--- config.mk ---
export PLATFORM = ihp-sg13g2
export DESIGN_NAME = fetch_bundle_queue
export DESIGN_NICKNAME = d
export VERILOG_FILES = /design/src/rtl/fetch_bundle_queue.sv
export SDC_FILE = /design/constraint.sdc
export NUM_CORES = 1
export LEC_CHECK = 0
export BUFFER_PORTS_ARGS = -buffer_cell sg13g2_buf_4
export CAP_MARGIN = 20
export CORE_MARGIN = 24
export CORE_UTILIZATION = 48
export CTS_BUF_LIST = sg13g2_buf_4
export DETAILED_ROUTE_END_ITERATION = 8
export GPL_TIMING_DRIVEN = 0
export PLACE_DENSITY = 0.71
export SYNTH_ARGS = -nofsm -noshare
export SYNTH_HDL_FRONTEND = slang
export SYNTH_SLANG_ARGS = --single-unit
--- constraint.sdc ---
create_clock -name clock_i -period 1.35 [get_ports clock_i]
set_clock_uncertainty 0.1 [all_clocks]
set_input_delay 0.135 -clock clock_i [delete_from_list [all_inputs] [get_ports clock_i]]
set_output_delay 0.135 -clock clock_i [all_outputs]
set_load 0.02 [all_outputs]
--- src/rtl/fetch_bundle_queue.sv ---
// Decoupling FIFO between fetch and the bundle parser. Each accepted bundle is
// stamped with its starting major instruction ID from a running counter.
module fetch_bundle_queue #(
  parameter int addressWidth            = 64,
  parameter int instructionWidth        = 32,
  parameter int bundleSize              = 4 * instructionWidth,
  parameter int PidSize                 = 20,
  parameter int TidSize                 = 16,
  parameter int instructionCounterWidth = 64,
  parameter int queueDepth              = 4,
  parameter int ptrWidth                = $clog2(queueDepth)
) (
  input  logic                               clock_i,
  input  logic                               reset_i,
  input  logic                               flush_i,
  input  logic                               fetchValid_i,
  input  logic [0:bundleSize-1]              fetchBundle_i,
  input  logic [addressWidth-1:0]            fetchAddress_i,
  input  logic [1:0]                         fetchLen_i,
  input  logic [PidSize-1:0]                 fetchPid_i,
  input  logic [TidSize-1:0]                 fetchTid_i,
  input  logic                               stall_i,
  output logic                               fetchStall_o,
  output logic                               enable_o,
  output logic [0:bundleSize-1]              bundle_o,
  output logic [addressWidth-1:0]            bundleAddress_o,
  output logic [1:0]                         bundleLen_o,
  output logic [PidSize-1:0]                 bundlePid_o,
  output logic [TidSize-1:0]                 bundleTid_o,
  output logic [instructionCounterWidth-1:0] bundleStartMajId_o,
  output logic [ptrWidth:0]                  count_o
);

  localparam int CntW = ptrWidth + 1;

  typedef struct packed {
    logic [0:bundleSize-1]              bundle;
    logic [addressWidth-1:0]            address;
    logic [1:0]                         len;
    logic [PidSize-1:0]                 pid;
    logic [TidSize-1:0]                 tid;
    logic [instructionCounterWidth-1:0] majId;
  } entry_t;

  entry_t                               mem_q [queueDepth];
  entry_t                               out_q, out_d, entry_in;
  logic [ptrWidth-1:0]                  wrPtr_q, wrPtr_d, rdPtr_q, rdPtr_d;
  logic [CntW-1:0]                      count_q, count_d;
  logic [instructionCounterWidth-1:0]   majCtr_q, majCtr_d;
  logic                                 enable_q, enable_d;
  logic                                 full, enq, deq;

  assign full = (count_q == CntW'(queueDepth));
  assign enq  = fetchValid_i && !full;
  assign deq  = (count_q != '0) && !stall_i;

  assign entry_in = '{bundle:  fetchBundle_i,
                      address: fetchAddress_i,
                      len:     fetchLen_i,
                      pid:     fetchPid_i,
                      tid:     fetchTid_i,
                      majId:   majCtr_q};

  always_comb begin
    wrPtr_d  = wrPtr_q;
    rdPtr_d  = rdPtr_q;
    count_d  = count_q;
    majCtr_d = majCtr_q;
    enable_d = 1'b0;
    out_d    = out_q;
    // Flush drops pointers and occupancy but keeps majCtr so IDs stay unique.
    if (flush_i) begin
      wrPtr_d = '0;
      rdPtr_d = '0;
      count_d = '0;
    end else begin
      if (enq) begin
        wrPtr_d  = wrPtr_q + ptrWidth'(1);
        majCtr_d = majCtr_q + instructionCounterWidth'(fetchLen_i)
                 + instructionCounterWidth'(1);
      end
      if (deq) begin
        rdPtr_d  = rdPtr_q + ptrWidth'(1);
        enable_d = 1'b1;
        out_d    = mem_q[rdPtr_q];
      end
      case ({enq, deq})
        2'b10:   count_d = count_q + CntW'(1);
        2'b01:   count_d = count_q - CntW'(1);
        default: count_d = count_q;
      endcase
    end
  end

  always_ff @(posedge clock_i) begin
    if (!reset_i) begin
      wrPtr_q  <= '0;
      rdPtr_q  <= '0;
      count_q  <= '0;
      majCtr_q <= '0;
      enable_q <= 1'b0;
      out_q    <= '0;
    end else begin
      wrPtr_q  <= wrPtr_d;
      rdPtr_q  <= rdPtr_d;
      count_q  <= count_d;
      majCtr_q <= majCtr_d;
      enable_q <= enable_d;
      out_q    <= out_d;
    end
  end

  always_ff @(posedge clock_i) begin
    if (reset_i && !flush_i && enq) begin
      mem_q[wrPtr_q] <= entry_in;
    end
  end

  assign fetchStall_o       = full;
  assign enable_o           = enable_q;
  assign bundle_o           = out_q.bundle;
  assign bundleAddress_o    = out_q.address;
  assign bundleLen_o        = out_q.len;
  assign bundlePid_o        = out_q.pid;
  assign bundleTid_o        = out_q.tid;
  assign bundleStartMajId_o = out_q.majId;
  assign count_o            = count_q;

endmodule

Word level (Yosys, flattened, before mapping)
Memories as Yosys holds them, arrays and structs flattened. A register that Yosys moved wholly into a read port is not among the register bits.
Cells that the tools add are included.
Word-level totals
  memories kept: 1
  bits in registers: 72
  bits in writable memories: 1176
  input bits: 235
  logic and storage cells: 34
Cells by class
  reductions and logical operators: 13
  add/sub/neg operators: 6
  bitwise gates (word level): 2
  mux-type cells: 4
  equality and inequality tests: 3
Memory list
  mem_q: depth 4, bits a word 294, rd ports 1, clocked after Yosys merged registers in 1, write ports 1, RTL line 45  | entry_t mem_q [queueDepth];
Operators with widths (count)
  64-bit by 1-bit adder with 64-bit output, second input constant: 1
  64-bit by 2-bit adder with 64-bit output: 1
  3-bit case mux with 2 select lines: 1
  2-bit by 1-bit adder with 2-bit output, second input constant: 2
  1-bit logical AND: 4
  1-bit logical NOT: 4
  2-bit AND reduction: 2
  3-bit by 1-bit adder with 3-bit output, second input constant: 1
  3-bit equality test, second input constant: 1
  1-bit two-way mux: 3
  3-bit nonzero test: 1
  3-bit by 1-bit subtractor with 3-bit output, second input constant: 1
  2-bit by 1-bit equality test with 1-bit output, second input constant: 1
  2-bit equality test, second input constant: 1
  1-bit inverter: 2
  2-bit nonzero test: 1
  2-bit OR reduction: 1

Longest topological paths before layout
  depth after elaboration: 6
  gate-level depth with buffers: 10
  depth with buffers taken out: 5

Least setup slack after synthesis
No wires, ideal clock.
  kind: reg-to-reg
  start: reg majCtr_q[6]
  end: reg majCtr_q[61]
  required time: 1.128 ns
  stages on the path, launching flop included: 9
  period minus slack after synthesis: 1.471 ns
  path slack: -0.121 ns
  arrival: 1.249 ns
  cells stage by stage: dfrbpq_1 -> buf_8 -> nand3_1 -> nor4_2 -> nand4_1 -> buf_4 -> buf_16 -> nor4_2 -> mux2_1
On the way
  longest elaborated chain between the ends: 2
RTL lines
  from (decl): RTL line 49  | logic [instructionCounterWidth-1:0] majCtr_q, majCtr_d;
  from (signal assigned): RTL line 107  | majCtr_q <= majCtr_d;
  64-bit by 2-bit adder with 64-bit output: RTL line 79  | majCtr_d = majCtr_q + instructionCounterWidth'(fetchLen_i)
  64-bit by 1-bit adder with 64-bit output: RTL line 80  | + instructionCounterWidth'(1);
Every way passes these cells.
A chain may end at the register's enable or synchronous reset.

Worst setup path in the final report
  start: reg majCtr_q[4]
  end: reg majCtr_q[42]
Same word-level chain as after synthesis.

==> results.md <==
* Area of the multi-input gates at 44500 µm²
* Slack of the critical path at -536 ps
* Final Max Tran Viols at 0
* Top cells by area, synth: dfrbpq_1 (61%), mux2_1 (18%), mux4_1 (9.0%), a21oi_1 (2.2%), nand2b_1 (2.2%)
* Final #Nets at 8313
* RSZ-0062 raised after global routing: true
* DIE AREA at 309000 µm²
* Global route hottest layer: Metal2
* Post-route DRC at 0
* Max clock buf depth at 4
* Metal4 usage at 0.114%
* Yosys top cell by area: dfrbpq_1
* Wirelength per Cell at 33.0 µm
* Total number of vias at 45700
* Most common cell after layout, fill and taps aside: tiehi
* Metal2 Use GR at 26.3%
* Final Hold Slack at -352 ps
* Commonest cells after routing, fill and taps aside: tiehi (1542), dfrbpq_1 (1534), mux2_1 (1198)
* Hold Path Class: input pin to flip-flop
* CTS HTree Levels at 6
* Critical Setup Path Class: flip-flop to flip-flop
* P_leak at 6760 nW
* Final Hold Vio Count at 9
* Buffers added on ports at 528
* Vias in the first global route at 50000
* Clock Tree Root: buf_4
* Worst-skew pair later-pin latency at 710 ps
* Distinct cells, synth at 34
* Syn_area_per_cell at 26.3 µm²
* Initial Util at 48.6%
* First-pass GRT wire length at 396000 µm
* Final wirelength at 272000 µm
* Pins over their fanout limit at 1
* Layout Utilization at 67.7%
* Max-slew headroom at 83.3%
* Top_reg_cell synth: dfrbpq_1
* Max Cap Viol at 0
* Period utilization at 140%
* CP Data Arrival Time at 2360 ps
* Iter 0 DRT Violations at 1865
* Metal3 GRT Util at 18.2%
* Tapcells at 0
* Io pins at 534
* Failing checks: negative hold slack, max-fanout violations, negative setup slack
* Post-synth top area share at 60.9%
* DP HPWL at 199000 µm
* Via/cell ratio at 5.53
* CTS clk-pin slew, worst paths at 50 ps
* Post-synthesis register bit count at 1542
* Share of post-route cells with drive strength above 1 at 21.6%
* Synthesized area at 124000 µm²
* # setup viols final at 1535
* Post-DRT Antenna Nets at 0
* Core area at 255000 µm²
* Post-Syn Instances at 4709
* Clock Sinks at 1542
* Place WS at -1340 ps
* Critical-path maximum fanout at 8
* Crit end category: flip-flop
* Initial antenna violation count at 4
* TritonCTS Buffers at 353
* Routability congestion estimate at 0.551
* GR Overflow Total at 0
* Synth-to-layout area growth at 39.4%
* Fmax at 530 MHz
* Largest net degree at the start of global routing at 17
* Post-placement cell count at 7081
* Row Count at 133
* Critical Path RT at 1820 ps
* GRT Util Overall at 11.0%
* Status: complete, but fails checks
* Maximum VDD drop at 0.0200 V
* CTS tree: done
* Fill count at 10700
* Reg area at 75600 µm²
* Die width at 556 µm
* Tmin final at 1890 ps
* DR pass1 iterations at 4
* Synth warnings at 1
* Post-synthesis sequential area ratio at 60.9%
* Cell Count, Final, Fillers Out at 8260
* Least-Margin Pin Slew at 418 ps
* Die height at 556 µm
* CP startpoint kind: flip-flop
* PD cells at 577 nW/µm²
[routing by layer]
metal | up-vias | wire, µm
Metal4 | 4 | 3680
Metal5 | - | 29
Metal3 | 458 | 122000
Metal2 | 21400 | 146000
Metal1 | 23800 | -
[critical path, cell delays in order, from the launching register on]
cell and delay (ps):
dfrbpq_1 190, buf_8 80, nand3_1 80, buf_4 100, nor4_2 160, buf_1 120
nand4_1 240, buf_4 160, buf_16 90, buf_1 90, buf_8 90, buf_16 80
o21ai_1 100, a21oi_1 90
[kinds of logic (layout without fill, tap and decap cells)]
| kind of cell | count (synthesis) | count (layout) | synth area share (%) |
|---|---|---|---|
| XOR/XNOR | 17 | 17 | 0.199 |
| AO/OA/AOI/OAI | 344 | 344 | 2.54 |
| flip-flops | 1542 | 1542 | 60.9 |
| other | 1 | 1543 | 0.00585 |
| multiplexers | 1492 | 1492 | 26.6 |
| buffers and inverters | 452 | 2461 | 3.84 |
| AND/OR/NAND/NOR | 861 | 861 | 5.92 |
[cell usage after synthesis, types with 18 or more instances]
cell type  count
a21oi_1      306
and2_1        35
buf_1        135
buf_2        160
buf_4         95
buf_8         27
dfrbpq_1    1542
inv_1         32
mux2_1      1198
mux4_1       294
nand2_1      335
nand2b_1     297
nand3_1       19
nand4_1       18
nor2_1        79
nor3_1        36
o21ai_1       32
[cell type report]
class                   count  area share (%)
diodes                      1         0.00315
plain buffers             393            4.68
clock buffers             401            3.37
clock inverters           135           0.465
inverters                  32           0.101
multi-input cells        2714            25.7
flip-flops and latches   1542            43.7
tie cells                1542            6.48
repair buffers           1500            15.4
[power breakdown]
part	switching (W)	total, W	internal (W)
Combinational	0.00295	0.00832	0.00537
Sequential	0.00142	0.0683	0.0669
Clock	0.0118	0.0231	0.0112
[flip-flops by register name, indices dropped and copies added (netlist names)]
name and cells:
mem_q 1176, bundle_o 128, bundleAddress_o 64, bundleStartMajId_o 64, majCtr_q 64, bundlePid_o 20, bundleTid_o 16, count_o 3
bundleLen_o 2, rdPtr_q 2, wrPtr_q 2, enable_o 1
[final timing paths]
path	start	endpoint	slack, ps	cells after the start
hold reg to reg	mem_q[3][26]$_DFFE_PP_	mem_q[3][26]$_DFFE_PP_	190	2
setup / recovery	majCtr_q[4]$_SDFFE_PN0P_	majCtr_q[42]$_SDFFE_PN0P_	-540	13
hold / removal	fetchValid_i	wrPtr_q[0]$_SDFFE_PP0P_	-350	5
setup reg to reg	majCtr_q[4]$_SDFFE_PN0P_	majCtr_q[42]$_SDFFE_PN0P_	-540	13
[per-stage QoR]
step	power (W)	setup TNS, ps	cell area, µm²
5_1_grt	0.103	-483250	173000
3_5_place_dp	0.0756	-1204430	146000
6_report	0.0997	-321510	173000
2_1_floorplan	0.0734	-2420	136000
3_3_place_gp	0.0753	-579570	144000
4_1_cts	0.0993	-429720	168000
[repair_timing]
action	4_1_cts	5_1_grt
endpoints found under the setup margin	1828	1838
pin swaps	49	62
resized for setup	761	481
hold endpoints to repair	1027	135
setup buffers	106	104
hold buffers	472	1
Power figures use the tool's default switching activity.
